`config.mk`:
```
export PLATFORM = ihp-sg13g2
export DESIGN_NAME = ifetch_ctrl_flat
export DESIGN_NICKNAME = d
export VERILOG_FILES = /design/src/rtl/fetch_pkg.sv /design/src/rtl/ifetch_ctrl_if.sv /design/src/rtl/ifetch_ctrl.sv /design/src/flat_wrapper.sv
export SDC_FILE = /design/constraint.sdc
export NUM_CORES = 1
export LEC_CHECK = 0
export ABC_CLOCK_PERIOD_IN_PS = 1500
export BUFFER_PORTS_ARGS = -buffer_cell sg13g2_buf_2
export CAP_MARGIN = 20
export CORE_UTILIZATION = 48
export DETAILED_ROUTE_END_ITERATION = 8
export GPL_ROUTABILITY_DRIVEN = 1
export PLACE_DENSITY = 0.78
export SLEW_MARGIN = 20
export SYNTH_ARGS = -nofsm -noshare
export SYNTH_HDL_FRONTEND = slang
export SYNTH_SLANG_ARGS = --single-unit
```
`constraint.sdc`:
```
create_clock -name clk -period 1.5 [get_ports clk]
set_input_delay 0.075 -clock clk [delete_from_list [all_inputs] [get_ports clk]]
set_output_delay 0.075 -clock clk [all_outputs]
set_load 0.05 [all_outputs]
```
`src/rtl/fetch_pkg.sv`:
```
// Shared fetch-stage definitions: FSM encoding, bubble instruction and
// instruction-fetch exception codes.
package fetch_pkg;

  typedef enum logic [0:0] {
    ST_FETCH      = 1'b0,
    ST_FAULT_WAIT = 1'b1
  } fetch_state_e;

  localparam logic [31:0] NOP_INSTR              = 32'h0000_0013;
  localparam logic [3:0]  EXC_INSTR_MISALIGNED   = 4'd0;
  localparam logic [3:0]  EXC_INSTR_ACCESS_FAULT = 4'd1;

  typedef struct packed {
    logic        en;
    logic [3:0]  code;
    logic [63:0] val;
  } fetch_exc_t;

  function automatic logic pc_misaligned(input logic [63:0] pc);
    return pc[1:0] != 2'b00;
  endfunction

endpackage

```
`src/rtl/ifetch_ctrl_if.sv`:
```
// Fetch-stage bus bundle: instruction memory port, redirect port and the
// valid/ready output towards decode.
interface ifetch_ctrl_if;
  logic [63:0] imem_addr;
  logic [31:0] imem_instr;
  logic        imem_exc_en;
  logic [3:0]  imem_exc_code;
  logic [63:0] imem_exc_val;

  logic        redirect_valid;
  logic [63:0] redirect_pc;

  logic        out_valid;
  logic        out_ready;
  logic [63:0] out_pc;
  logic [31:0] out_instr;
  logic        out_exc_en;
  logic [3:0]  out_exc_code;
  logic [63:0] out_exc_val;
  logic [63:0] fetch_count;

  modport master (
    output imem_addr,
    input  imem_instr, imem_exc_en, imem_exc_code, imem_exc_val,
    input  redirect_valid, redirect_pc,
    output out_valid, out_pc, out_instr, out_exc_en, out_exc_code, out_exc_val,
    input  out_ready,
    output fetch_count
  );

  modport slave (
    input  imem_addr,
    output imem_instr, imem_exc_en, imem_exc_code, imem_exc_val,
    output redirect_valid, redirect_pc,
    input  out_valid, out_pc, out_instr, out_exc_en, out_exc_code, out_exc_val,
    output out_ready,
    input  fetch_count
  );
endinterface

```
`src/rtl/ifetch_ctrl.sv`:
```
// Instruction fetch controller: PC register, single-entry output stage to
// decode, fault hold-off until redirect, and a transfer counter.
module ifetch_ctrl #(
  parameter logic [63:0] RESET_PC  = 64'h0,
  parameter logic [31:0] NOP_INSTR = fetch_pkg::NOP_INSTR
) (
  input  logic          clk,
  input  logic          rst,
  ifetch_ctrl_if.master bus
);
  import fetch_pkg::*;

  fetch_state_e state_q, state_d;

  logic [63:0] pc_q;
  logic        out_valid_q;
  logic [63:0] out_pc_q;
  logic [31:0] out_instr_q;
  fetch_exc_t  out_exc_q;
  logic [63:0] fetch_count_q;

  logic       slot_free;
  logic       xfer;
  logic       capture;
  fetch_exc_t cap_exc;
  logic [31:0] cap_instr;

  // State register
  always_ff @(posedge clk) begin
    if (rst) state_q <= ST_FETCH;
    else     state_q <= state_d;
  end

  // Next-state logic
  always_comb begin
    state_d = state_q;
    if (bus.redirect_valid)          state_d = ST_FETCH;
    else if (capture && cap_exc.en)  state_d = ST_FAULT_WAIT;
  end

  // Output/control decode; misalignment outranks a memory fault
  always_comb begin
    slot_free = !out_valid_q || bus.out_ready;
    xfer      = out_valid_q && bus.out_ready;
    capture   = (state_q == ST_FETCH) && slot_free && !bus.redirect_valid;
    cap_exc   = '{en: bus.imem_exc_en, code: bus.imem_exc_code, val: bus.imem_exc_val};
    cap_instr = bus.imem_instr;
    if (pc_misaligned(pc_q)) begin
      cap_exc   = '{en: 1'b1, code: EXC_INSTR_MISALIGNED, val: pc_q};
      cap_instr = NOP_INSTR;
    end else if (bus.imem_exc_en) begin
      cap_instr = NOP_INSTR;
    end
  end

  // A transfer coincident with redirect still counts before the flush
  always_ff @(posedge clk) begin
    if (rst) begin
      pc_q          <= RESET_PC;
      out_valid_q   <= 1'b0;
      out_pc_q      <= '0;
      out_instr_q   <= NOP_INSTR;
      out_exc_q     <= '0;
      fetch_count_q <= '0;
    end else begin
      if (xfer) fetch_count_q <= fetch_count_q + 64'd1;
      if (bus.redirect_valid) begin
        pc_q         <= bus.redirect_pc;
        out_valid_q  <= 1'b0;
        out_exc_q.en <= 1'b0;
        out_instr_q  <= NOP_INSTR;
      end else if (capture) begin
        out_valid_q <= 1'b1;
        out_pc_q    <= pc_q;
        out_instr_q <= cap_instr;
        out_exc_q   <= cap_exc;
        if (!cap_exc.en) pc_q <= pc_q + 64'd4;
      end else if (xfer) begin
        out_valid_q <= 1'b0;
      end
    end
  end

  assign bus.imem_addr    = pc_q;
  assign bus.out_valid    = out_valid_q;
  assign bus.out_pc       = out_pc_q;
  assign bus.out_instr    = out_instr_q;
  assign bus.out_exc_en   = out_exc_q.en;
  assign bus.out_exc_code = out_exc_q.code;
  assign bus.out_exc_val  = out_exc_q.val;
  assign bus.fetch_count  = fetch_count_q;

endmodule

```
`src/flat_wrapper.sv`:
```
// flat-port wrapper written by rule: the top's interface ports become plain ports
module ifetch_ctrl_flat import fetch_pkg::*;
#(
  parameter logic [63:0] RESET_PC  = 64'h0,
  parameter logic [31:0] NOP_INSTR = fetch_pkg::NOP_INSTR
)
  (clk, rst, bus_imem_addr, bus_imem_instr, bus_imem_exc_en, bus_imem_exc_code, bus_imem_exc_val, bus_redirect_valid, bus_redirect_pc, bus_out_valid, bus_out_pc, bus_out_instr, bus_out_exc_en, bus_out_exc_code, bus_out_exc_val, bus_out_ready, bus_fetch_count);
  ifetch_ctrl_if bus_i ();
  input  logic clk;
  input  logic rst;
  output wire logic [$bits(bus_i.imem_addr)-1:0] bus_imem_addr;
  input wire logic [$bits(bus_i.imem_instr)-1:0] bus_imem_instr;
  input wire logic [$bits(bus_i.imem_exc_en)-1:0] bus_imem_exc_en;
  input wire logic [$bits(bus_i.imem_exc_code)-1:0] bus_imem_exc_code;
  input wire logic [$bits(bus_i.imem_exc_val)-1:0] bus_imem_exc_val;
  input wire logic [$bits(bus_i.redirect_valid)-1:0] bus_redirect_valid;
  input wire logic [$bits(bus_i.redirect_pc)-1:0] bus_redirect_pc;
  output wire logic [$bits(bus_i.out_valid)-1:0] bus_out_valid;
  output wire logic [$bits(bus_i.out_pc)-1:0] bus_out_pc;
  output wire logic [$bits(bus_i.out_instr)-1:0] bus_out_instr;
  output wire logic [$bits(bus_i.out_exc_en)-1:0] bus_out_exc_en;
  output wire logic [$bits(bus_i.out_exc_code)-1:0] bus_out_exc_code;
  output wire logic [$bits(bus_i.out_exc_val)-1:0] bus_out_exc_val;
  input wire logic [$bits(bus_i.out_ready)-1:0] bus_out_ready;
  output wire logic [$bits(bus_i.fetch_count)-1:0] bus_fetch_count;
  assign bus_imem_addr = bus_i.imem_addr;
  assign bus_i.imem_instr = bus_imem_instr;
  assign bus_i.imem_exc_en = bus_imem_exc_en;
  assign bus_i.imem_exc_code = bus_imem_exc_code;
  assign bus_i.imem_exc_val = bus_imem_exc_val;
  assign bus_i.redirect_valid = bus_redirect_valid;
  assign bus_i.redirect_pc = bus_redirect_pc;
  assign bus_out_valid = bus_i.out_valid;
  assign bus_out_pc = bus_i.out_pc;
  assign bus_out_instr = bus_i.out_instr;
  assign bus_out_exc_en = bus_i.out_exc_en;
  assign bus_out_exc_code = bus_i.out_exc_code;
  assign bus_out_exc_val = bus_i.out_exc_val;
  assign bus_i.out_ready = bus_out_ready;
  assign bus_fetch_count = bus_i.fetch_count;
  ifetch_ctrl #(.RESET_PC(RESET_PC), .NOP_INSTR(NOP_INSTR)) u_core (.clk(clk), .rst(rst), .bus(bus_i));
endmodule
```
`ihp-sg13g2_excerpts/config.mk`:
```
# Excerpt of ihp-sg13g2/config.mk
# The design's config.mk overrides what is set with ?=.
export DONT_USE_CELLS += \
sg13g2_lgcp_1 \
sg13g2_sighold \
sg13g2_slgcp_1 \
sg13g2_dfrbp_2
export IO_PLACER_V ?= Metal2
export IO_PLACER_H ?= Metal3
export MIN_ROUTING_LAYER    ?= Metal2
export MAX_ROUTING_LAYER    ?= Metal5
```
`ihp-sg13g2_excerpts/tech.lef`:
```
# Excerpt of ihp-sg13g2/lef/sg13g2_tech.lef
LAYER Metal1
  TYPE ROUTING ;
  DIRECTION HORIZONTAL ;
  PITCH 0.42 ;
  WIDTH 0.16 ;
END Metal1
LAYER Metal2
  TYPE ROUTING ;
  DIRECTION VERTICAL ;
  PITCH 0.48 ;
  WIDTH 0.20 ;
END Metal2
LAYER Metal3
  TYPE ROUTING ;
  DIRECTION HORIZONTAL ;
  PITCH 0.42 ;
  WIDTH 0.20 ;
END Metal3
LAYER Metal4
  TYPE ROUTING ;
  DIRECTION VERTICAL ;
  PITCH 0.48 ;
  WIDTH 0.20 ;
END Metal4
LAYER Metal5
  TYPE ROUTING ;
  DIRECTION HORIZONTAL ;
  PITCH 0.42 ;
  WIDTH 0.20 ;
END Metal5
# Excerpt of ihp-sg13g2/lef/sg13g2_stdcell.lef
SITE CoreSite
  CLASS CORE ;
  SIZE 0.48 BY 3.78 ;
END CoreSite
```
`ihp-sg13g2_excerpts/setRC.tcl`:
```
# Excerpt of ihp-sg13g2/setRC.tcl
# Resistance in kohm and capacitance in pF, per um of wire. Final timing uses extracted values instead.
set_layer_rc -layer Metal2 -resistance 2.53519E-03 -capacitance 1.69121E-04
set_layer_rc -layer Metal3 -resistance 1.54329E-03 -capacitance 1.82832E-04
set_layer_rc -layer Metal4 -resistance 6.31424E-04 -capacitance 1.66454E-04
set_layer_rc -layer Metal5 -resistance 6.84051E-04 -capacitance 8.57431E-05
set_wire_rc -signal -resistance 2.07259E-03 -capacitance 1.73072E-04
set_wire_rc -clock -resistance 2.48603E-03 -capacitance 1.44812E-04
```
`ihp-sg13g2_excerpts/cells.lib`:
```
/* Excerpt of the cell library that the flow read, with its values unchanged. Cells: for some kinds
   of gate, the type with the most instances after synthesis (run 1). It also covers part of the
   worst setup path after synthesis (run 1). Delay tables are given for some arcs of that path, cut
   to the rows and columns near its slews and loads. Where several tables fit an arc's edges, the
   slowest sets its delay; tables that set no delay on this path are left out. The other tables are
   samples, cut to their first index points. Other cells, attributes and tables are omitted. */
/* ihp-sg13g2/lib/sg13g2_stdcell_typ_1p20V_25C.lib */
library (sg13g2_stdcell_typ_1p20V_25C) {
  delay_model : table_lookup;
  capacitive_load_unit (1,pf);
  leakage_power_unit : "1pW";
  time_unit : "1ns";
  voltage_unit : "1V";
  nom_temperature : 25;
  nom_voltage : 1.2;
  operating_conditions (sg13g2_stdcell_typ_1p20V_25C) {
    process : 1;
    temperature : 25;
    voltage : 1.2;
  }
  power_lut_template (POWER_7x7ds1) {
    variable_1 : input_transition_time;
    variable_2 : total_output_net_capacitance;
  }
  lu_table_template (TIMING_DELAY_7x7ds1) {
    variable_1 : input_net_transition;
    variable_2 : total_output_net_capacitance;
  }
  power_lut_template (passive_POWER_7x1ds1) {
    variable_1 : input_transition_time;
  }
  cell (sg13g2_a21oi_1) {
    area : 9.072;
    cell_leakage_power : 114.477;
    pin (Y) {
      direction : "output";
      function : "!((A1*A2)+B1)";
      max_capacitance : 0.3;
    }
    pin (A1) {
      direction : "input";
      capacitance : 0.00301392;
    }
    pin (A2) {
      direction : "input";
      capacitance : 0.00304949;
    }
    pin (B1) {
      direction : "input";
      capacitance : 0.00287829;
    }
  }
  cell (sg13g2_buf_1) {
    area : 7.2576;
    cell_leakage_power : 110.317;
    pin (X) {
      direction : "output";
      function : "A";
      max_capacitance : 0.3;
      timing () {
        related_pin : "A";
        timing_sense : positive_unate;
        timing_type : combinational;
        cell_fall (TIMING_DELAY_7x7ds1) {
          index_1 ("0.0186, 0.0966");
          index_2 ("0.001, 0.0234, 0.039");
          values ( \
            "0.0526983, 0.107891, 0.142774", \
            "0.0854813, 0.142136, 0.177085" \
          );
        }
      }
    }
    pin (A) {
      direction : "input";
      capacitance : 0.00226339;
    }
  }
  cell (sg13g2_dfrbpq_1) {
    area : 48.9888;
    cell_leakage_power : 510.516;
    pin (Q) {
      direction : "output";
      function : "IQ";
      max_capacitance : 0.3;
      timing () {
        related_pin : "CLK";
        timing_sense : non_unate;
        timing_type : rising_edge;
        cell_rise (TIMING_DELAY_7x7ds1) {
          index_1 ("0.0186, 0.0966");
          index_2 ("0.039, 0.0648");
          values ( \
            "0.264872, 0.336742", \
            "0.303134, 0.374646" \
          );
        }
      }
    }
    pin (CLK) {
      direction : "input";
      capacitance : 0.00276968;
      internal_power () {
        rise_power (passive_POWER_7x1ds1) {
          index_1 ("0.0186, 0.0966, 0.174");
          values ( \
            "0.0110468, 0.0106605, 0.0106869" \
          );
        }
      }
    }
    pin (D) {
      direction : "input";
      capacitance : 0.00141962;
    }
    pin (RESET_B) {
      direction : "input";
      capacitance : 0.00508666;
    }
    ff (IQ,IQN) {
      clear : "RESET_B'";
      clocked_on : "CLK";
      next_state : "D";
    }
  }
  cell (sg13g2_nand2_1) {
    area : 7.2576;
    cell_leakage_power : 81.2456;
    pin (Y) {
      direction : "output";
      function : "!(A*B)";
      max_capacitance : 0.3;
    }
    pin (A) {
      direction : "input";
      capacitance : 0.00288593;
    }
    pin (B) {
      direction : "input";
      capacitance : 0.00297812;
    }
  }
  cell (sg13g2_nor2_1) {
    area : 7.2576;
    cell_leakage_power : 82.9235;
    pin (Y) {
      direction : "output";
      function : "!(A+B)";
      max_capacitance : 0.3;
      internal_power () {
        related_pin : "B";
        rise_power (POWER_7x7ds1) {
          index_1 ("0.0186, 0.0966, 0.174");
          index_2 ("0.001, 0.0234, 0.039");
          values ( \
            "0.00214703, 0.00254861, 0.00255102", \
            "0.00206685, 0.00230515, 0.00233929", \
            "0.00221496, 0.00228389, 0.00230219" \
          );
        }
      }
    }
    pin (A) {
      direction : "input";
      capacitance : 0.00304068;
    }
    pin (B) {
      direction : "input";
      capacitance : 0.00291906;
    }
  }
  cell (sg13g2_nor3_1) {
    area : 9.072;
    pin (Y) {
      direction : "output";
      function : "!(A+B+C)";
      max_capacitance : 0.3;
      timing () {
        related_pin : "C";
        timing_sense : negative_unate;
        timing_type : combinational;
        cell_rise (TIMING_DELAY_7x7ds1) {
          index_1 ("0.0966, 0.174, 0.3294");
          index_2 ("0.001, 0.0234, 0.039");
          values ( \
            "0.079928, 0.28532, 0.42247", \
            "0.0963977, 0.315647, 0.452484", \
            "0.11943, 0.375461, 0.516709" \
          );
        }
      }
    }
    pin (A) {
      direction : "input";
      capacitance : 0.00301098;
    }
    pin (B) {
      direction : "input";
      capacitance : 0.00302226;
    }
    pin (C) {
      direction : "input";
      capacitance : 0.00289876;
    }
  }
  cell (sg13g2_or4_1) {
    area : 14.5152;
    pin (X) {
      direction : "output";
      function : "(A+B+C+D)";
      max_capacitance : 0.3;
      timing () {
        related_pin : "C";
        timing_sense : positive_unate;
        timing_type : combinational;
        cell_fall (TIMING_DELAY_7x7ds1) {
          index_1 ("0.0186, 0.0966");
          index_2 ("0.001, 0.0234");
          values ( \
            "0.166238, 0.252877", \
            "0.191865, 0.279143" \
          );
        }
      }
    }
    pin (A) {
      direction : "input";
      capacitance : 0.00258785;
    }
    pin (B) {
      direction : "input";
      capacitance : 0.00249715;
    }
    pin (C) {
      direction : "input";
      capacitance : 0.00246439;
    }
    pin (D) {
      direction : "input";
      capacitance : 0.00238229;
    }
  }
  cell (sg13g2_xnor2_1) {
    area : 14.5152;
    pin (Y) {
      direction : "output";
      function : "!(A^B)";
      max_capacitance : 0.3;
      timing () {
        related_pin : "B";
        timing_sense : positive_unate;
        timing_type : combinational;
        when : "A";
        cell_rise (TIMING_DELAY_7x7ds1) {
          index_1 ("0.0966, 0.174");
          index_2 ("0.001, 0.0234");
          values ( \
            "0.100331, 0.168662", \
            "0.121679, 0.190904" \
          );
        }
      }
    }
    pin (A) {
      direction : "input";
      capacitance : 0.00562179;
    }
    pin (B) {
      direction : "input";
      capacitance : 0.00508831;
    }
  }
}
```
# --- Cells and area after synthesis (run 1), for the excerpt's cell types ---
synth_cell_usage:
  columns: ["cell_type", "n", "area_um2"]
  rows:
  - ["dfrbpq_1", 295, 14451.7]
  - ["nor2_1", 246, 1785.4]
  - ["nand2_1", 226, 1640.2]
  - ["a21oi_1", 140, 1270.1]
  - ["buf_1", 127, 921.7]
  - ["nor3_1", 93, 843.7]
  - ["xnor2_1", 80, 1161.2]
  - ["or4_1", 2, 29.0]
  - ["types not in the excerpt (27)", 400, 4534.9]
  - ["total", 1609, 26637.9]

# --- Cell delays on the worst setup path before layout (run 1) ---
# OpenSTA, ideal clock, no wires.
synth_launch:
  kind: "reg-to-reg"
  launch_clock_arrival_ns: 0.0000
synth_arcs:
  columns: ["cell_type", "pins", "edges", "input_transition_ns", "fanout", "load_cap_pF", "cell_delay_ns"]
  rows:
  - ["dfrbpq_1", "CLK -> Q", "rise -> rise", 0.0000, 4, 0.0620, 0.3200]
  - ["nand4_1", "B -> Y", "rise -> fall", 0.2580, 1, 0.0026, 0.1448]
  - ["buf_2", "A -> X", "fall -> fall", 0.1055, 7, 0.0252, 0.1334]
  - ["or4_1", "B -> X", "fall -> fall", 0.0528, 1, 0.0022, 0.1977]
  - ["buf_1", "A -> X", "fall -> fall", 0.0407, 4, 0.0136, 0.0933]
  - ["or4_1", "C -> X", "fall -> fall", 0.0516, 1, 0.0022, 0.1819]
  - ["buf_1", "A -> X", "fall -> fall", 0.0403, 6, 0.0161, 0.0993]
  - ["buf_1", "A -> X", "fall -> fall", 0.0588, 10, 0.0305, 0.1415]
  - ["nor3_1", "C -> Y", "fall -> rise", 0.1013, 1, 0.0051, 0.1188]
  - ["xnor2_1", "B -> Y", "rise -> rise", 0.1175, 1, 0.0030, 0.1122]
  - ["nor2_1", "B -> Y", "rise -> fall", 0.0812, 1, 0.0014, 0.0404]
synth_capture:
  t_arrival_ns: 1.5833
  t_required_ns: 1.3762
  setup_slack_ns: -0.2071

==> results of run 1 <==
[critical path, delay by kind of cell, from the launching register on]
family                 cells  cell delay (ns)
flip-flops                 1             0.18
buffers and inverters      4             0.43
AO/OA/AOI/OAI              1             0.09
XOR/XNOR                   1             0.13
AND/OR/NAND/NOR            4             0.53
[layout make-up]
| cell class | count | area, um2 |
|---|---|---|
| Clock buffer | 49 | 2030 |
| Timing Repair Buffer | 840 | 8210 |
| Tie cell | 295 | 2140 |
| Multi-Input combinational cell | 1138 | 11200 |
| Sequential cell | 295 | 14500 |
| Clock inverter | 1 | 5.44 |
| Inverter | 34 | 185 |
| Fill cell | 2424 | 15900 |
[stage by stage]
stage / hold WS (ns) / cells / worst slack, ns
after floorplan: 0.178 / 1903 / -0.0419
after global placement: 0.255 / 2472 / -0.0353
after detailed placement: 0.259 / 2472 / -0.113
after CTS: 0.0193 / 2635 / -0.00301
after global routing: 0.0166 / 2652 / -0.105
final: 0.0410 / 2652 / -0.00363
[report_power, final]
part | switching (mW) | internal (mW)
combinational | 1.54 | 0.850
clock | 2.32 | 4.30
sequential | 0.144 | 11.1
total | 4.01 | 16.2
[cells by family after synthesis]
group | Yosys count | synth area share [%]
flip-flops | 295 | 54.3
AND/OR/NAND/NOR | 736 | 23.0
other | 1 | 0.0272
AO/OA/AOI/OAI | 240 | 8.48
buffers and inverters | 175 | 4.73
XOR/XNOR | 111 | 6.05
multiplexers | 51 | 3.47
[layout by cell type (no fill, tap or decap), drive strengths merged]
cell	count
buf	783
tiehi	295
dfrbpq	295
nor2	247
nand2	227
a21oi	140
dlygate4sd3	106
nor3	94
xnor2	80
o21ai	65
mux2	51
nand3	41
nand4	40
inv	35
xor2	31
a22oi	29
nor4	24
and2	19
and3	11
and4	10
or3	7
or2	5
a221oi	4
nor2b	4
nand3b	3
or4	2
nand2b	2
a21o	2
[worst max-delay path by stage]
stage	start	end	slack, ns
finish	u_core.bus.imem_addr[20]	u_core.bus.imem_addr[55]	-0.004
global route	u_core.bus.imem_addr[26]	u_core.bus.imem_addr[43]	-0.10
CTS	u_core.bus.imem_addr[22]	u_core.bus.imem_addr[55]	-0.003
detailed placement	u_core.bus.imem_addr[29]	u_core.bus.imem_addr[55]	-0.11
global placement	u_core.bus.imem_addr[25]	u_core.bus.imem_addr[44]	-0.04
floorplan	u_core.bus.imem_addr[11]	u_core.bus.imem_addr[50]	-0.04
[timing repair]
action	in CTS	in global routing
setup buffers	7	20
hold buffers	106	0
pin swaps	4	32
hold endpoints to repair	104	0
cloned	0	0
endpoints found under the setup margin	11	86
gates resized for setup	3	46
[routing by layer]
layer | vias up | global-route usage [%]
Metal1 | 7432 | -
Metal2 | 6902 | 32.5
Metal3 | 517 | 20.2
Metal4 | 4 | 1.10
Metal5 | - | 0
[sequential cells by signal (all words and copies together), names as in the netlist]
register / flops
u_core.bus.out_valid: 1
u_core.state_q: 1
u_core.bus.out_instr: 32
u_core.bus.out_exc_val: 64
u_core.bus.fetch_count: 64
u_core.bus.out_exc_code: 4
u_core.bus.imem_addr: 64
u_core.bus.out_pc: 64
u_core.bus.out_exc_en: 1
==> impl_metrics.prom, run 1 <==
# TYPE chip_impl_metric gauge
chip_impl_info{name="crit-reg2reg-capture",value="u_core.bus.imem_addr[55]"} 1
chip_impl_metric{name="floorplan.rows",unit=""} 61
chip_impl_metric{name="design.core.area",unit="mm2"} 0.0542
chip_impl_info{name="cts_tree",value="done"} 1
chip_impl_metric{name="worst_tran_pin_value",unit="ns"} 0.312
chip_impl_metric{name="final-max-slew-violation-count",unit=""} 0
chip_impl_metric{name="synth.avg_cell_area",unit="um2"} 16.6
chip_impl_metric{name="maxClockFrequency",unit="GHz"} 0.665
chip_impl_metric{name="crit_required",unit="ns"} 1.67
chip_impl_metric{name="post-layout-total-power",unit="mW"} 20.2
chip_impl_info{name="synth_top_cell_by_area",value="dfrbpq_1"} 1
chip_impl_metric{name="synthDominantCellAreaShare",unit="%"} 54.3
chip_impl_info{name="synth_ff_type",value="dfrbpq_1"} 1
chip_impl_metric{name="cts_buffers",unit=""} 46
chip_impl_metric{name="metal3RoutedLength",unit="mm"} 33.0
chip_impl_metric{name="chipHeight",unit="um"} 271
chip_impl_metric{name="yosys.cell_types.count",unit=""} 35
chip_impl_metric{name="setup-tns-final",unit="ns"} -0.00453
chip_impl_metric{name="design.die.area",unit="mm2"} 0.0732
chip_impl_metric{name="vias",unit=""} 14900
chip_impl_info{name="netlist_top_cells_count",value="dfrbpq_1 (295), nor2_1 (246), nand2_1 (226), a21oi_1 (140), buf_1 (127)"} 1
chip_impl_metric{name="initial_utilization",unit="%"} 49.1
chip_impl_metric{name="dr.first_iter.drc_count",unit=""} 1061
chip_impl_metric{name="clock_skew",unit="ns"} 0.00688
chip_impl_metric{name="mappedNetlistArea",unit="mm2"} 0.0266
chip_impl_metric{name="num-nets-final",unit=""} 2819
chip_impl_metric{name="grt_pass1_wl",unit="mm"} 112
chip_impl_metric{name="vias_per_cell",unit=""} 5.60
chip_impl_metric{name="drt_drc_violations_left",unit=""} 0
chip_impl_metric{name="io_pins",unit=""} 463
chip_impl_metric{name="yosys_warnings",unit=""} 1
chip_impl_metric{name="post_drt_wl_per_cell",unit="um"} 28.8
chip_impl_metric{name="grt_antenna_before_repair",unit=""} 0
chip_impl_metric{name="reg2regPathDepth",unit=""} 10
chip_impl_metric{name="path_clk_slew",unit="ns"} 0.03
chip_impl_info{name="r2r_start",value="u_core.bus.imem_addr[20]"} 1
chip_impl_metric{name="grt_start_max_net_pins",unit=""} 9
chip_impl_metric{name="cts.sinks",unit=""} 295
chip_impl_metric{name="layout_setup_ws",unit="ns"} -0.00363
chip_impl_info{name="routed.top_layer",value="Metal5"} 1
chip_impl_metric{name="clkLatencyLatePin",unit="ns"} 0.31
chip_impl_metric{name="portBuffers",unit=""} 462
chip_impl_metric{name="layout_min_cycle_time",unit="ns"} 1.50
chip_impl_info{name="worst_path_max_delay_cell",value="dfrbpq_2"} 1
chip_impl_metric{name="timing.critical_path.arrival",unit="ns"} 1.67
chip_impl_info{name="worstSetupStartpointType",value="flop"} 1
chip_impl_metric{name="max_cap_violations",unit=""} 0
chip_impl_info{name="cell_breakdown_of_the_critical_path",value="nand4_1 -> buf_2 -> nor4_2 -> buf_8 -> nand3_1 -> buf_4 -> buf_8 -> nor4_2 -> xnor2_1 -> a21oi_1"} 1
chip_impl_metric{name="cp_slowest_stage_delay",unit="ns"} 0.18
chip_impl_metric{name="hold_viol_final",unit=""} 0
chip_impl_metric{name="timing.reg2reg.setup_slack",unit="ns"} -0.004
chip_impl_metric{name="setup-violations-final",unit=""} 3
chip_impl_metric{name="ys_seq_elements",unit=""} 295
chip_impl_metric{name="overflow",unit=""} 0
chip_impl_metric{name="cts_htree_levels",unit=""} 3
chip_impl_metric{name="synth_seq_area_share",unit="%"} 54.3
chip_impl_metric{name="routed_wirelength",unit="mm"} 76.4
chip_impl_info{name="violations_in_the_final_reports",value="negative setup slack"} 1
chip_impl_metric{name="p_leak",unit="nW"} 1280
chip_impl_metric{name="fin_util",unit="%"} 70.7
chip_impl_metric{name="vdd_drop_max",unit="mV"} 12.1
chip_impl_metric{name="syn2layout_area_growth",unit="%"} 43.8
chip_impl_info{name="post-synth-top-count-cell",value="dfrbpq_1"} 1
chip_impl_metric{name="placed_area",unit="mm2"} 0.0340
chip_impl_info{name="whs_endpoint",value="u_core.bus.imem_addr[3]"} 1
chip_impl_metric{name="routabilityCongestion",unit=""} 0.601
chip_impl_metric{name="clock_tree.buffer_depth",unit=""} 3
chip_impl_info{name="min-delay-path-class",value="in2reg"} 1
chip_impl_metric{name="detailroute.wirelength.metal4",unit="mm"} 4.13
chip_impl_metric{name="detailedRoute.firstPassIterationCount",unit=""} 4
chip_impl_metric{name="min_period_over_period",unit="%"} 100
chip_impl_metric{name="die_x",unit="um"} 271
chip_impl_info{name="grt_setup_unrepaired",value="yes"} 1
chip_impl_metric{name="number_of_stages_on_the_worst_hold_path",unit=""} 4
chip_impl_info{name="path_class",value="reg2reg"} 1
chip_impl_info{name="status",value="complete, but fails checks"} 1
chip_impl_metric{name="post_route_cells_drive_above_1_share",unit="%"} 25.1
chip_impl_info{name="worst_setup_path_end_kind",value="flop"} 1
chip_impl_metric{name="diodes",unit=""} 0
chip_impl_metric{name="power-per-cell-area",unit="mW/mm2"} 528
chip_impl_info{name="min_from",value="bus_redirect_pc[3]"} 1
chip_impl_metric{name="metal2_length",unit="mm"} 39.2
chip_impl_metric{name="design_area",unit="mm2"} 0.0383
chip_impl_info{name="synth_top_cells_by_area",value="dfrbpq_1 (54%), nor2_1 (6.7%), nand2_1 (6.2%), a21oi_1 (4.8%), xnor2_1 (4.4%)"} 1
chip_impl_metric{name="max-slew-margin-rel",unit="%"} 87.5
chip_impl_metric{name="first_global_vias",unit=""} 14900
chip_impl_metric{name="n_tap_cell",unit=""} 0
chip_impl_info{name="clockRootBuffer",value="buf_8"} 1
chip_impl_metric{name="aggregate_global_route_resource_usage",unit="%"} 13.1
chip_impl_metric{name="ant_nets_after_route",unit=""} 0
chip_impl_metric{name="post_synth_inst_count",unit=""} 1609
chip_impl_metric{name="path_max_fanout",unit=""} 5
chip_impl_metric{name="dpl.hpwl",unit="mm"} 58.4
chip_impl_metric{name="drv_fanout",unit=""} 0
Note: power is estimated with default switching activity, not from simulation.
==> inputs of run 2 (changes only) <==
- CELL_PAD_IN_SITES_DETAIL_PLACEMENT: not set -> 1
- CELL_PAD_IN_SITES_GLOBAL_PLACEMENT: not set -> 1
- CORE_UTILIZATION: 48 -> 37
- PLACE_DENSITY: 0.78 -> not set
- PLACE_DENSITY_LB_ADDON: not set -> 0.1
==> run 2 against run 1 <==
Against the previous run: the flow still finishes with violations (negative setup slack); design area increased by 1.1%; cell count is 1.5% higher; non-clock buffer count rose by 40; routed wire length rose by 7.5%; via count down 1.9%; first-iteration DRC count down 44%; combinational power is 2% higher; setup slack got worse by 0.030 ns; power up 0.58%; critical path type unchanged; largest cell class unchanged.
==> impl_metrics.prom, run 2 (synthesized netlist as in run 1, its figures left out) <==
# TYPE chip_impl_metric gauge
chip_impl_metric{name="aggregate_global_route_resource_usage",unit="%"} 11.3
chip_impl_metric{name="cell_internal_pwr",unit="mW"} 16.2
chip_impl_metric{name="syn2layout_area_growth",unit="%"} 45.5
chip_impl_info{name="r2r_start",value="u_core.bus.imem_addr[14]"} 1
chip_impl_metric{name="path_max_fanout",unit=""} 6
chip_impl_metric{name="routabilityCongestion",unit=""} 0.576
chip_impl_metric{name="num-nets-final",unit=""} 2859
chip_impl_metric{name="worst_tran_pin_value",unit="ns"} 0.331
chip_impl_metric{name="cts.sinks",unit=""} 295
chip_impl_metric{name="chipHeight",unit="um"} 303
chip_impl_metric{name="layout_min_cycle_time",unit="ns"} 1.53
chip_impl_info{name="critical_path.endpoint",value="u_core.bus.imem_addr[50]"} 1
chip_impl_metric{name="design.core.area",unit="mm2"} 0.0709
chip_impl_metric{name="die_x",unit="um"} 303
chip_impl_metric{name="max-slew-margin-rel",unit="%"} 86.8
chip_impl_metric{name="hold_viol_final",unit=""} 0
chip_impl_metric{name="post-layout-total-power",unit="mW"} 20.4
chip_impl_metric{name="post_drt_wl_per_cell",unit="um"} 30.5
chip_impl_metric{name="combPwrFrac",unit="%"} 11.9
chip_impl_metric{name="grt_start_max_net_pins",unit=""} 9
chip_impl_metric{name="finalNonFillerCells",unit=""} 2692
chip_impl_metric{name="cp_slowest_stage_delay",unit="ns"} 0.22
chip_impl_metric{name="portBuffers",unit=""} 462
chip_impl_metric{name="dr.first_iter.drc_count",unit=""} 594
chip_impl_metric{name="vias_per_cell",unit=""} 5.41
chip_impl_info{name="violations_in_the_final_reports",value="negative setup slack"} 1
chip_impl_metric{name="seq_area",unit="mm2"} 0.0145
chip_impl_metric{name="crit_required",unit="ns"} 1.67
chip_impl_info{name="worst_path_max_delay_cell",value="nand4_1"} 1
chip_impl_metric{name="n_tap_cell",unit=""} 0
chip_impl_metric{name="cts_buffers",unit=""} 46
chip_impl_info{name="grt_setup_unrepaired",value="yes"} 1
chip_impl_metric{name="power-per-cell-area",unit="mW/mm2"} 525
chip_impl_info{name="clockRootBuffer",value="buf_8"} 1
chip_impl_metric{name="max_cap_violations",unit=""} 0
chip_impl_metric{name="first_global_vias",unit=""} 15400
chip_impl_metric{name="initial_utilization",unit="%"} 37.6
chip_impl_metric{name="dpl.hpwl",unit="mm"} 64.5
chip_impl_metric{name="reg2regPathDepth",unit=""} 8
chip_impl_metric{name="post_route_cells_drive_above_1_share",unit="%"} 25.1
chip_impl_metric{name="timing.critical_path.arrival",unit="ns"} 1.70
chip_impl_metric{name="cts_htree_levels",unit=""} 3
chip_impl_metric{name="overflow",unit=""} 0
chip_impl_info{name="worstSetupStartpoint",value="u_core.bus.imem_addr[14]"} 1
chip_impl_metric{name="final-max-slew-violation-count",unit=""} 0
chip_impl_metric{name="routed_wirelength",unit="mm"} 82.1
chip_impl_metric{name="filler_cell_count",unit=""} 4834
chip_impl_metric{name="post-place-cells",unit=""} 2488
chip_impl_metric{name="vias",unit=""} 14600
chip_impl_metric{name="clkLatencyLatePin",unit="ns"} 0.32
chip_impl_metric{name="diodes",unit=""} 0
chip_impl_metric{name="p_seq_share",unit="%"} 55.1
chip_impl_metric{name="path_clk_slew",unit="ns"} 0.03
chip_impl_info{name="worstSetupStartpointType",value="flop"} 1
chip_impl_info{name="layout_common_cells",value="buf_2 (498), tiehi (295), buf_1 (247), nor2_1 (242), dfrbpq_1 (241)"} 1
chip_impl_metric{name="io_pins",unit=""} 463
chip_impl_metric{name="switching_power",unit="mW"} 4.11
chip_impl_metric{name="power.switching_fraction",unit="%"} 20.2
chip_impl_metric{name="power_frac_clock",unit="%"} 33.0
chip_impl_metric{name="setup-tns-final",unit="ns"} -0.116
chip_impl_metric{name="floorplan.rows",unit=""} 70
chip_impl_metric{name="drv_fanout",unit=""} 0
chip_impl_metric{name="detailedRoute.firstPassIterationCount",unit=""} 4
chip_impl_metric{name="grt_pass1_wl",unit="mm"} 120
chip_impl_info{name="path_class",value="reg2reg"} 1
chip_impl_metric{name="clock_skew",unit="ns"} 0.0118
chip_impl_metric{name="design.die.area",unit="mm2"} 0.0920
chip_impl_metric{name="ant_nets_after_route",unit=""} 0
chip_impl_metric{name="clock_tree.buffer_depth",unit=""} 3
chip_impl_info{name="cts_tree",value="done"} 1
chip_impl_metric{name="vdd_drop_max",unit="mV"} 12.5
chip_impl_info{name="min-delay-path-class",value="in2reg"} 1
chip_impl_metric{name="setup-violations-final",unit=""} 8
chip_impl_metric{name="timing.reg2reg.setup_slack",unit="ns"} -0.03
chip_impl_info{name="mostFrequentLayoutCell",value="buf_2"} 1
chip_impl_info{name="worst_setup_path_end_kind",value="flop"} 1
chip_impl_info{name="crit-reg2reg-capture",value="u_core.bus.imem_addr[50]"} 1
chip_impl_metric{name="p_leak",unit="nW"} 1990
chip_impl_info{name="status",value="complete, but fails checks"} 1
chip_impl_metric{name="grt_antenna_before_repair",unit=""} 0
chip_impl_metric{name="maxClockFrequency",unit="GHz"} 0.652
chip_impl_metric{name="layout_setup_ws",unit="ns"} -0.0338
chip_impl_metric{name="drt_drc_violations_left",unit=""} 0
chip_impl_metric{name="min_period_over_period",unit="%"} 102
chip_impl_metric{name="multi_input_comb_area",unit="mm2"} 0.0112
chip_impl_info{name="cell_breakdown_of_the_critical_path",value="nand4_1 -> nor4_2 -> buf_8 -> nand3_1 -> buf_4 -> nor2_2 -> a21oi_1 -> a221oi_1"} 1
run 2: power groups by stage:
| stage | clock network, mW | registers, mW | logic [mW] |
|---|---|---|---|
| after floorplan | 0 | 11.9 | 0.760 |
| after global placement | 0 | 11.3 | 2.19 |
| after detailed placement | 0 | 11.3 | 2.21 |
| after CTS | 6.79 | 11.2 | 2.41 |
| after global routing | 7.07 | 11.2 | 2.62 |
| final | 6.71 | 11.2 | 2.43 |
run 2: final cells by class:
cell class | count | share of cell area [%]
Timing Repair Buffer | 880 | 22.2
Multi-Input combinational cell | 1138 | 29.0
Clock buffer | 49 | 5.23
Clock inverter | 1 | 0.0140
Tie cell | 295 | 5.53
Sequential cell | 295 | 37.5
Inverter | 34 | 0.478
run 2: worst min path at each step:
stage / start / cells past startpoint / to / slack, ns
floorplan: bus_redirect_pc[58] / 2 / u_core.bus.imem_addr[58] / 0.18
global placement: bus_imem_instr[9] / 3 / u_core.bus.out_instr[9] / 0.26
detailed placement: bus_imem_instr[10] / 3 / u_core.bus.out_instr[10] / 0.26
CTS: bus_imem_exc_val[42] / 5 / u_core.bus.out_exc_val[42] / 0.002
global route: bus_imem_exc_val[29] / 4 / u_core.bus.out_exc_val[29] / 0.008
finish: bus_out_ready / 4 / u_core.bus.fetch_count[1] / 0.03
run 2: stage by stage:
step	hold WS [ns]	utilization, %	worst slack (ns)	cell area (um2)
global placement	0.256	48.2	-0.0245	34200
global route	0.00794	54.7	-0.0744	38700
floorplan	0.178	-	-0.0419	29000
CTS	0.00194	53.8	-0.00121	38100
finish	0.0333	54.7	-0.0338	38700
detailed placement	0.260	48.2	-0.0751	34200
run 2: routing by layer:
layer	global-route usage, %	vias to the layer above	wire length (um)	share of wire, %
Metal1	-	7519	-	-
Metal2	27.3	6804	43100	53
Metal3	18.3	243	37100	45
Metal4	0.240	2	1910	2.3
Metal5	0	-	3	0.0037
run 2: what timing repair did:
| action | CTS | global route |
|---|---|---|
| setup buffers | 10 | 35 |
| endpoints found under the hold margin | 110 | 0 |
| hold buffers | 109 | 0 |
| setup endpoints to repair | 25 | 123 |
| gates resized for setup | 6 | 53 |
| pin swaps | 5 | 27 |
run 2: worst max-delay path: cells and delay by family, from the launching register on:
kind	cells	cell delay [ns]
AOI/OAI and AO/OA	2	0.25
and+or+nand+nor	4	0.68
DFF	1	0.18
buffers and inverters	2	0.28
